<file path="config.mk">
export PLATFORM = asap7
export DESIGN_NAME = instr_fetch_ctrl
export DESIGN_NICKNAME = d
export VERILOG_FILES = /design/src/rtl/fetch_pkg.sv /design/src/rtl/fetch_fifo.sv /design/src/rtl/instr_fetch_ctrl.sv
export SDC_FILE = /design/constraint.sdc
export NUM_CORES = 1
export LEC_CHECK = 0
export BUFFER_PORTS_ARGS = -buffer_cell BUFx2_ASAP7_75t_R
export CAP_MARGIN = 5
export CORE_MARGIN = 1.5
export CORE_UTILIZATION = 51
export CORNER = BC
export CTS_CLUSTER_DIAMETER = 10
export DETAILED_ROUTE_END_ITERATION = 6
export PLACE_DENSITY = 0.8
export SLEW_MARGIN = 20
export SYNTH_ARGS = -nofsm -noshare
export SYNTH_HDL_FRONTEND = slang
export SYNTH_SLANG_ARGS = --single-unit
</file>
<file path="constraint.sdc">
# times in ps, capacitances in fF
create_clock -name clk -period 240 [get_ports clk]
set_clock_uncertainty 10 [all_clocks]
set_input_delay 36 -clock clk [delete_from_list [all_inputs] [get_ports clk]]
set_output_delay 36 -clock clk [all_outputs]
set_load 10 [all_outputs]
</file>
<file path="src/rtl/fetch_pkg.sv">
// Shared types and constants for the instruction fetch sequencer.
// A fetch entry pairs an instruction word with the byte address it came from.
package fetch_pkg;

    localparam int WORD_SIZE   = 32;
    localparam int INSTR_BYTES = 4;

    typedef enum logic [1:0] {
        IDLE  = 2'd0,
        RUN   = 2'd1,
        HALT  = 2'd2,
        FAULT = 2'd3
    } fetch_state_t;

    typedef struct packed {
        logic [WORD_SIZE-1:0] pc;
        logic [WORD_SIZE-1:0] instr;
    } fetch_entry_t;

    function automatic logic is_word_aligned(input logic [WORD_SIZE-1:0] addr);
        return (addr[1:0] == 2'b00);
    endfunction

endpackage

</file>
<file path="src/rtl/fetch_fifo.sv">
// Small fetch buffer: registered storage, simultaneous push/pop, synchronous flush.
// dout always shows the head slot; the caller qualifies it with count != 0.
module fetch_fifo
    import fetch_pkg::*;
#(
    parameter int DEPTH = 2
) (
    input  logic                     clk,
    input  logic                     rst,
    input  logic                     flush,
    input  logic                     push,
    input  fetch_entry_t             din,
    input  logic                     pop,
    output fetch_entry_t             dout,
    output logic [$clog2(DEPTH):0]   count
);

    localparam int PTR_W = $clog2(DEPTH);
    localparam int CNT_W = PTR_W + 1;
    localparam logic [CNT_W-1:0] FULL = CNT_W'(DEPTH);

    fetch_entry_t     r_mem [DEPTH];
    logic [PTR_W-1:0] r_rd_ptr;
    logic [PTR_W-1:0] r_wr_ptr;
    logic [CNT_W-1:0] r_count;

    logic w_do_pop;
    logic w_do_push;

    assign w_do_pop  = pop && (r_count != '0);
    assign w_do_push = push && ((r_count < FULL) || w_do_pop);

    always_ff @(posedge clk) begin
        if (rst || flush) begin
            r_rd_ptr <= '0;
            r_wr_ptr <= '0;
            r_count  <= '0;
        end else begin
            if (w_do_push) r_wr_ptr <= r_wr_ptr + 1'b1;
            if (w_do_pop)  r_rd_ptr <= r_rd_ptr + 1'b1;
            if (w_do_push && !w_do_pop)      r_count <= r_count + 1'b1;
            else if (w_do_pop && !w_do_push) r_count <= r_count - 1'b1;
        end
    end

    // Storage is cleared on reset so the head reads as zero out of reset.
    always_ff @(posedge clk) begin
        if (rst) begin
            for (int i = 0; i < DEPTH; i++) r_mem[i] <= '0;
        end else if (w_do_push && !flush) begin
            r_mem[r_wr_ptr] <= din;
        end
    end

    assign dout  = r_mem[r_rd_ptr];
    assign count = r_count;

endmodule

</file>
<file path="src/rtl/instr_fetch_ctrl.sv">
// Fetch sequencer: owns the PC, reads the combinational instruction memory,
// buffers {pc, instr} pairs and hands them to decode over valid/ready.
module instr_fetch_ctrl
    import fetch_pkg::*;
#(
    parameter logic [31:0] RESET_PC   = 32'h0000_0000,
    parameter int          MEM_BYTES  = 1024,
    parameter int          FIFO_DEPTH = 2
) (
    input  logic        clk,
    input  logic        rst,
    input  logic        start,
    output logic [31:0] imem_addr,
    input  logic [31:0] imem_instr,
    input  logic        redirect_valid,
    input  logic [31:0] redirect_pc,
    output logic        out_valid,
    input  logic        out_ready,
    output logic [31:0] out_instr,
    output logic [31:0] out_pc,
    output logic        busy,
    output logic        halted,
    output logic        fault,
    output logic [31:0] fetch_count
);

    localparam int CNT_W = $clog2(FIFO_DEPTH) + 1;
    localparam logic [CNT_W-1:0]     FULL    = CNT_W'(FIFO_DEPTH);
    localparam logic [WORD_SIZE-1:0] LAST_PC = WORD_SIZE'(MEM_BYTES - INSTR_BYTES);

    fetch_state_t         r_state;
    fetch_state_t         w_next_state;
    logic [WORD_SIZE-1:0] r_pc;
    logic                 r_halted;
    logic                 r_fault;
    logic [31:0]          r_fetch_count;

    logic [CNT_W-1:0]     w_count;
    fetch_entry_t         w_head;
    fetch_entry_t         w_entry;
    logic                 w_pop;
    logic                 w_redirect;
    logic                 w_misaligned;
    logic                 w_in_bounds;
    logic                 w_push;

    assign w_pop        = out_valid && out_ready;
    assign w_redirect   = redirect_valid && ((r_state == RUN) || (r_state == HALT));
    assign w_misaligned = !is_word_aligned(redirect_pc);
    assign w_in_bounds  = (r_pc <= LAST_PC);
    // A redirect cancels this cycle's fetch; the bounds check also catches PC wrap.
    assign w_push       = (r_state == RUN) && !w_redirect && w_in_bounds &&
                          ((w_count < FULL) || w_pop);
    assign w_entry      = '{pc: r_pc, instr: imem_instr};

    fetch_fifo #(
        .DEPTH (FIFO_DEPTH)
    ) u_fifo (
        .clk   (clk),
        .rst   (rst),
        .flush (w_redirect),
        .push  (w_push),
        .din   (w_entry),
        .pop   (w_pop && !w_redirect),
        .dout  (w_head),
        .count (w_count)
    );

    always_ff @(posedge clk) begin
        if (rst) r_state <= IDLE;
        else     r_state <= w_next_state;
    end

    always_comb begin
        w_next_state = r_state;
        unique case (r_state)
            IDLE: begin
                if (start) w_next_state = RUN;
            end
            RUN: begin
                if (w_redirect)        w_next_state = w_misaligned ? FAULT : RUN;
                else if (!w_in_bounds) w_next_state = HALT;
            end
            HALT: begin
                if (w_redirect) w_next_state = w_misaligned ? FAULT : RUN;
            end
            FAULT: w_next_state = FAULT;
            default: w_next_state = IDLE;
        endcase
    end

    always_comb begin
        busy = (r_state == RUN);
    end

    always_ff @(posedge clk) begin
        if (rst) begin
            r_pc          <= RESET_PC;
            r_halted      <= 1'b0;
            r_fault       <= 1'b0;
            r_fetch_count <= '0;
        end else begin
            if ((r_state == IDLE) && start) r_pc <= RESET_PC;
            else if (w_redirect)            r_pc <= redirect_pc;
            else if (w_push)                r_pc <= r_pc + WORD_SIZE'(INSTR_BYTES);

            if (w_push) r_fetch_count <= r_fetch_count + 32'd1;

            if (w_redirect && w_misaligned) r_fault <= 1'b1;

            if (w_redirect && !w_misaligned)                     r_halted <= 1'b0;
            else if ((r_state == RUN) && !w_redirect && !w_in_bounds) r_halted <= 1'b1;
        end
    end

    assign imem_addr   = r_pc;
    assign out_valid   = (w_count != '0);
    assign out_pc      = w_head.pc;
    assign out_instr   = w_head.instr;
    assign halted      = r_halted;
    assign fault       = r_fault;
    assign fetch_count = r_fetch_count;

endmodule

</file>
### Word-level counts from Yosys, hierarchy flattened

Memories as Yosys holds them, arrays and structs flattened. A register that Yosys moved wholly into a read port is not among the register bits.
Cells that the tools add are included.

* add/sub/neg operators: 6
* multiply operators: 0
* divide/modulo/power cells: 0
* $lt $le $gt $ge: 2
* eq/ne operators: 6
* shift operators: 0
* muxes and demuxes: 20
* bitwise operators: 0
* reductions and logical operators: 33

Operators by type and width (number)
* 2-to-1 mux 32 bit: 2
* 2-to-1 mux 64 bit: 1
* OR reduction 64 bit: 1
* adder 32 x 1 -> 32 bit, second input constant: 1
* adder 32 x 3 -> 32 bit, second input constant: 1
* less-or-equal comparator 32 x 10 -> 1 bit, second input constant: 1
* logical AND 1 bit: 15
* 2-to-1 mux 2 bit: 7
* 2-to-1 mux 1 bit: 9
* case mux 2 bit (4 select lines): 1
* nonzero test 2 bit: 3
* logical NOT 1 bit: 5
* == test 2 bit, second input constant: 2
* logical NOT 2 bit: 2
* logical OR 1 bit: 4
* OR reduction 2 bit: 2
* inequality test 3 x 2 -> 1 bit, second input constant: 1
* AND reduction 3 bit: 1
* adder 1 bit, second input constant: 2
* adder 2 x 1 -> 2 bit, second input constant: 1
* == test 2 x 1 -> 1 bit, second input constant: 1
* < comparator 2 bit, second input constant: 1
* inequality test 2 x 1 -> 1 bit, second input constant: 1
* inequality test 2 bit, second input constant: 1
* subtractor 2 x 1 -> 2 bit, second input constant: 1

* register bits after elaboration: 72
* bits in latches: 0
* RAM bits: 128
* memory bits (read-only): 0
* input bits: 69
* output and inout port bits: 132
* logic and storage cells: 76
* memories kept: 1

Memory list
* u_fifo.r_mem: words 2, width 64, read ports 1, clocked after Yosys merged registers in 1, wr ports 2, RTL line fetch_fifo.sv:22 `fetch_entry_t r_mem [DEPTH];`

### Longest topological paths before layout

* depth in word-level cells: 14
* mapped depth: 10
* gate-level depth less buffers: 6

### Cells and area by module

Synthesis repeated with hierarchy kept, for this count alone.

* cell total of the unflattened synthesis: 1093
* area total of the unflattened synthesis: 141.951 sq um

Modules (own cells, without submodules)
* fetch_fifo: instances 1, cells each 663, area each 89.244 sq um
* instr_fetch_ctrl: instances 1, cells each 430, area each 52.707 sq um

### Worst setup path after synthesis

OpenSTA, ideal clock, no wires.

* path kind: register -> register
* start point: reg r_pc[4], in the netlist imem_addr[4]
* end point: mem u_fifo.r_mem[0][34] (netlist bit)
* setup time: 13.4 ps
* arrival time: 234.0 ps
* slack: -17.4 ps
* cell stages (with the launch flop): 10
* path through: DFFHQNx1 > OR3x2 > OR4x2 > OA21x2 > BUFx6f > AND2x4 > AO21x1 > BUFx6f > BUFx12f > OAI22x1

RTL lines
* start, declared: RTL line instr_fetch_ctrl.sv:33 `logic [WORD_SIZE-1:0] r_pc;`
* start signal, assigned: RTL line instr_fetch_ctrl.sv:104 `else if (w_redirect) r_pc <= redirect_pc;`
* start signal, assigned: RTL line instr_fetch_ctrl.sv:105 `else if (w_push) r_pc <= r_pc + WORD_SIZE'(INSTR_BYTES);`
* end, declared: RTL line fetch_fifo.sv:22

==> impl_metrics.csv <==
group,metric,value,unit
synthesis,syn_area,130,µm²
layout,synthToLayoutAreaGrowth,35.8,%
floorplan,die_x,18.9,µm
synthesis,synth_top_area_share,45.2,%
routing,num_vias,10700,
routing,wl_per_cell,2.13,µm
setup_path,arrival,213,ps
layout,fillCellCount,1084,
hold_path,hold_class,"in2reg",
placed_design,io_buffers,200,
setup_path,cp_max_fo,11,
status,status,"finished, violations left",
clock_tree,cts_tree,"done",
timing,relSlewSlack,61.1,%
clock_tree,cts.sinks,201,
layout,diodes,0,
routing,dr.pass1.iters,4,
routing,first_iter_violations,199,
global_routing,gr-total-overflow,0,
setup_path,start_kind,"register",
routing,route.m3.wl,1650,µm
routing,ant_nets,0,
synthesis,postSynthAreaPerCell,0.130,µm²
layout,drive_above_1_share,50.1,%
global_routing,grt_usage,10.4,%
setup_path,cp_slowest_cell,"DFFHQNx3",
placed_design,dp_worst_setup_slack,-2.13,ps
clock_tree,path_clk_slew,13,ps
clock_tree,clock_latency,69,ps
setup_path,reg2regPathDepth,8,
global_routing,grt_pass1_vias,9821,
synthesis,synth_top_cell_by_area,"DFFHQNx1",
setup_path,path_cells,"BUFx12f -> BUFx4 -> OA21x2 -> BUFx6f",
setup_path,path_buf_inv,3,
timing,final_max_slew_viol_count,0,
synthesis,syn_inst,1000,
synthesis,syn_nets,1069,
synthesis,ys.flop_type,"DFFHQNx1",
setup_path,critical-path-top-delay-family,"buffers and inverters",
timing,max_freq,3.87,GHz
timing,setup_viol,64,
timing,period_share,108,%
run,cap_viol_max_count,0,
hold_path,min_from,"redirect_pc[29]",
synthesis,ys_seq_area_share,45.2,%
global_routing,grt_max_degree,55,
floorplan,initial_core_util,52.1,%
routing,via_per_inst,6.87,
hold_path,min_delay_worst_endpoint,"imem_addr[29]$_SDFFE_PP0P_",
clock_tree,numCtsBuffers,23,
timing,hold_slack,3.65,ps
clock_tree,cts_htree_levels,1,
synthesis,yosysWarnings,1,
setup_path,worstReg2RegEnd,"u_fifo.r_mem[1][17]$_SDFFCE_PN0P_",
hold_path,hold-path-cell-count,5,
placed_design,place.gp.congestion,0.571,
setup_path,path_class,"reg2out",
floorplan,io_pins,201,
floorplan,placementRows,58,
routing,wl,3310,µm
timing,rsz0062_at_grt,"yes",
layout,final_cell_mix,"319 x BUFx2, 199 x DFFHQNx1, 169 x INVx1",
routing,drc,0,
timing,worst_pin_slew,124,ps
synthesis,synth_cell_type_count,41,
floorplan,fp.dieH,18.9,µm
setup_path,crit_path_max_incr_delay,54,ps
power_and_ir_drop,power.density,19200,nW/µm²
layout,final_common_cell,"BUFx2",
synthesis,async_flop_share,0,%
global_routing,grt_pass1_wl,4990,µm
placed_design,dpl.hpwl,1980,µm
clock_tree,cts_root_buf,"BUFx4",
floorplan,die-area,359,µm²
synthesis,synth-seq-cells,201,
synthesis,synth.area.top_cells,"DFFHQNx1 45%, OA21x2 8.6%, INVx1 5.7%",
timing,setup_tns,-995,ps
setup_path,setup.worst_path.end_class,"primary output",
status,violations,"setup timing",
setup_path,r2r-start,"imem_addr[4]$_SDFFE_PP0P_",
routing,wl_m2,1120,µm
setup_path,cp_num_cells,4,
clock_tree,cts_buffer_depth,3,
power_and_ir_drop,ir_drop,9.34,mV
setup_path,reg2reg_slack,0.2,ps
floorplan,core_area,249,µm²
setup_path,cp.required,194,ps
routing,dr_wl_m4,420,µm
timing,setup_ws,-18.7,ps
layout,nets,1492,
timing,finalCriticalPeriod,259,ps
power_and_ir_drop,leakage,130,nW
timing,hold_viol_final,0,
where the power goes:
group / leakage [nW] / internal, mW / switching [mW]
registers: 33.3 / 1.34 / 0.0270
logic: 91.7 / 0.425 / 0.544
clock network: 4.87 / 0.594 / 0.446
total: 130 / 2.36 / 1.02
state kept, by name (all words and copies together) (netlist names), named ones only:
signal and cells:
fault 1, fetch_count 32, u_fifo.r_rd_ptr 1, r_state 2, imem_addr 32, u_fifo.r_wr_ptr 1, u_fifo.count 2, halted 1
u_fifo.r_mem 128
synthesized netlist by cell type (2+ instances only):
cell type	instances
AOI211x1	3
INVx1	170
OR4x2	2
BUFx3	4
OAI22x1	10
AOI221x1	3
OAI21x1	20
DFFHQNx1	201
NOR3x1	3
AND4x1	8
BUFx12f	3
AND5x1	3
OR3x1	28
OR5x1	3
AND4x2	2
OA211x2	23
AO21x1	67
AO32x1	5
AND2x2	27
AOI21x1	6
AO22x1	34
BUFx2	57
OA21x2	109
NAND2x1	80
OR2x2	9
NOR2x2	6
NOR2x1	27
OR4x1	17
XNOR2x2	13
BUFx6f	3
AND3x1	44
stage by stage:
step                      cells  area, µm²  total power, mW  util, %
final                      1552        176             3.37     70.8
after global routing       1552        176             3.44     70.8
after CTS                  1534        173             3.33     69.6
after detailed placement   1315        148             2.18     59.6
after global placement     1315        148             2.18     59.6
after floorplan            1000        130             2.03        -
repair_timing:
| item | 4_1_cts | 5_1_grt |
|---|---|---|
| hold endpoints to repair | 105 | 4 |
| hold buffers | 176 | 4 |
| setup buffers | 1 | 5 |
| resized for setup | 212 | 35 |
| endpoints found under the setup margin | 64 | 160 |
| cloned | 4 | 9 |
| pin swaps | 0 | 16 |
worst max-delay path by stage:
stage                                         to  slack, ps
2_1_floorplan  u_fifo.r_mem[0][34]$_SDFFCE_PN0P_        -17
3_3_place_gp        fetch_count[30]$_SDFFE_PP0P_        0.1
3_5_place_dp   u_fifo.r_mem[1][31]$_SDFFCE_PN0P_         -2
4_1_cts                             out_instr[3]        -16
5_1_grt                            out_instr[18]        -25
6_report                              out_pc[23]        -19
final cells by class:
class                           instances  area (µm²)  share of cell area, %
Sequential cell                       201        58.7                   33.3
Tap cell                              116        3.38                   1.92
Inverter                              170        7.45                   4.23
Multi-Input combinational cell        562        58.5                   33.3
Clock buffer                           38        5.77                   3.28
Timing Repair Buffer                  465        42.2                   24.0
cells by family (layout without fill, tap and decap cells):
| logic type | count (synthesis) | count (layout) | synth area share [%] |
|---|---|---|---|
| AO/OA/AOI/OAI | 281 | 282 | 23.5 |
| AND/OR/NAND/NOR | 266 | 266 | 19.3 |
| buffers and inverters | 238 | 673 | 10.2 |
| flip-flops | 201 | 201 | 45.2 |
| XOR/XNOR | 14 | 14 | 1.73 |
worst reg2reg max path, stage by stage (launching register included):
cell and delay, ps:
DFFHQNx2 42, OR3x2 26, OR4x2 33, OA21x2 28, NAND2x2 16, OR3x2 24
BUFx3 18, BUFx6f 14, OA21x2 20
routing by layer:
layer / GRT usage, % / part of all wire (%)
M4: 4.02 / 13
M3: 21.7 / 50
M5: 2.52 / 3.8
M2: 22.2 / 34
M6: 0 / 0
M7: 0 / 0
Note: power is estimated with default switching activity, not from simulation.
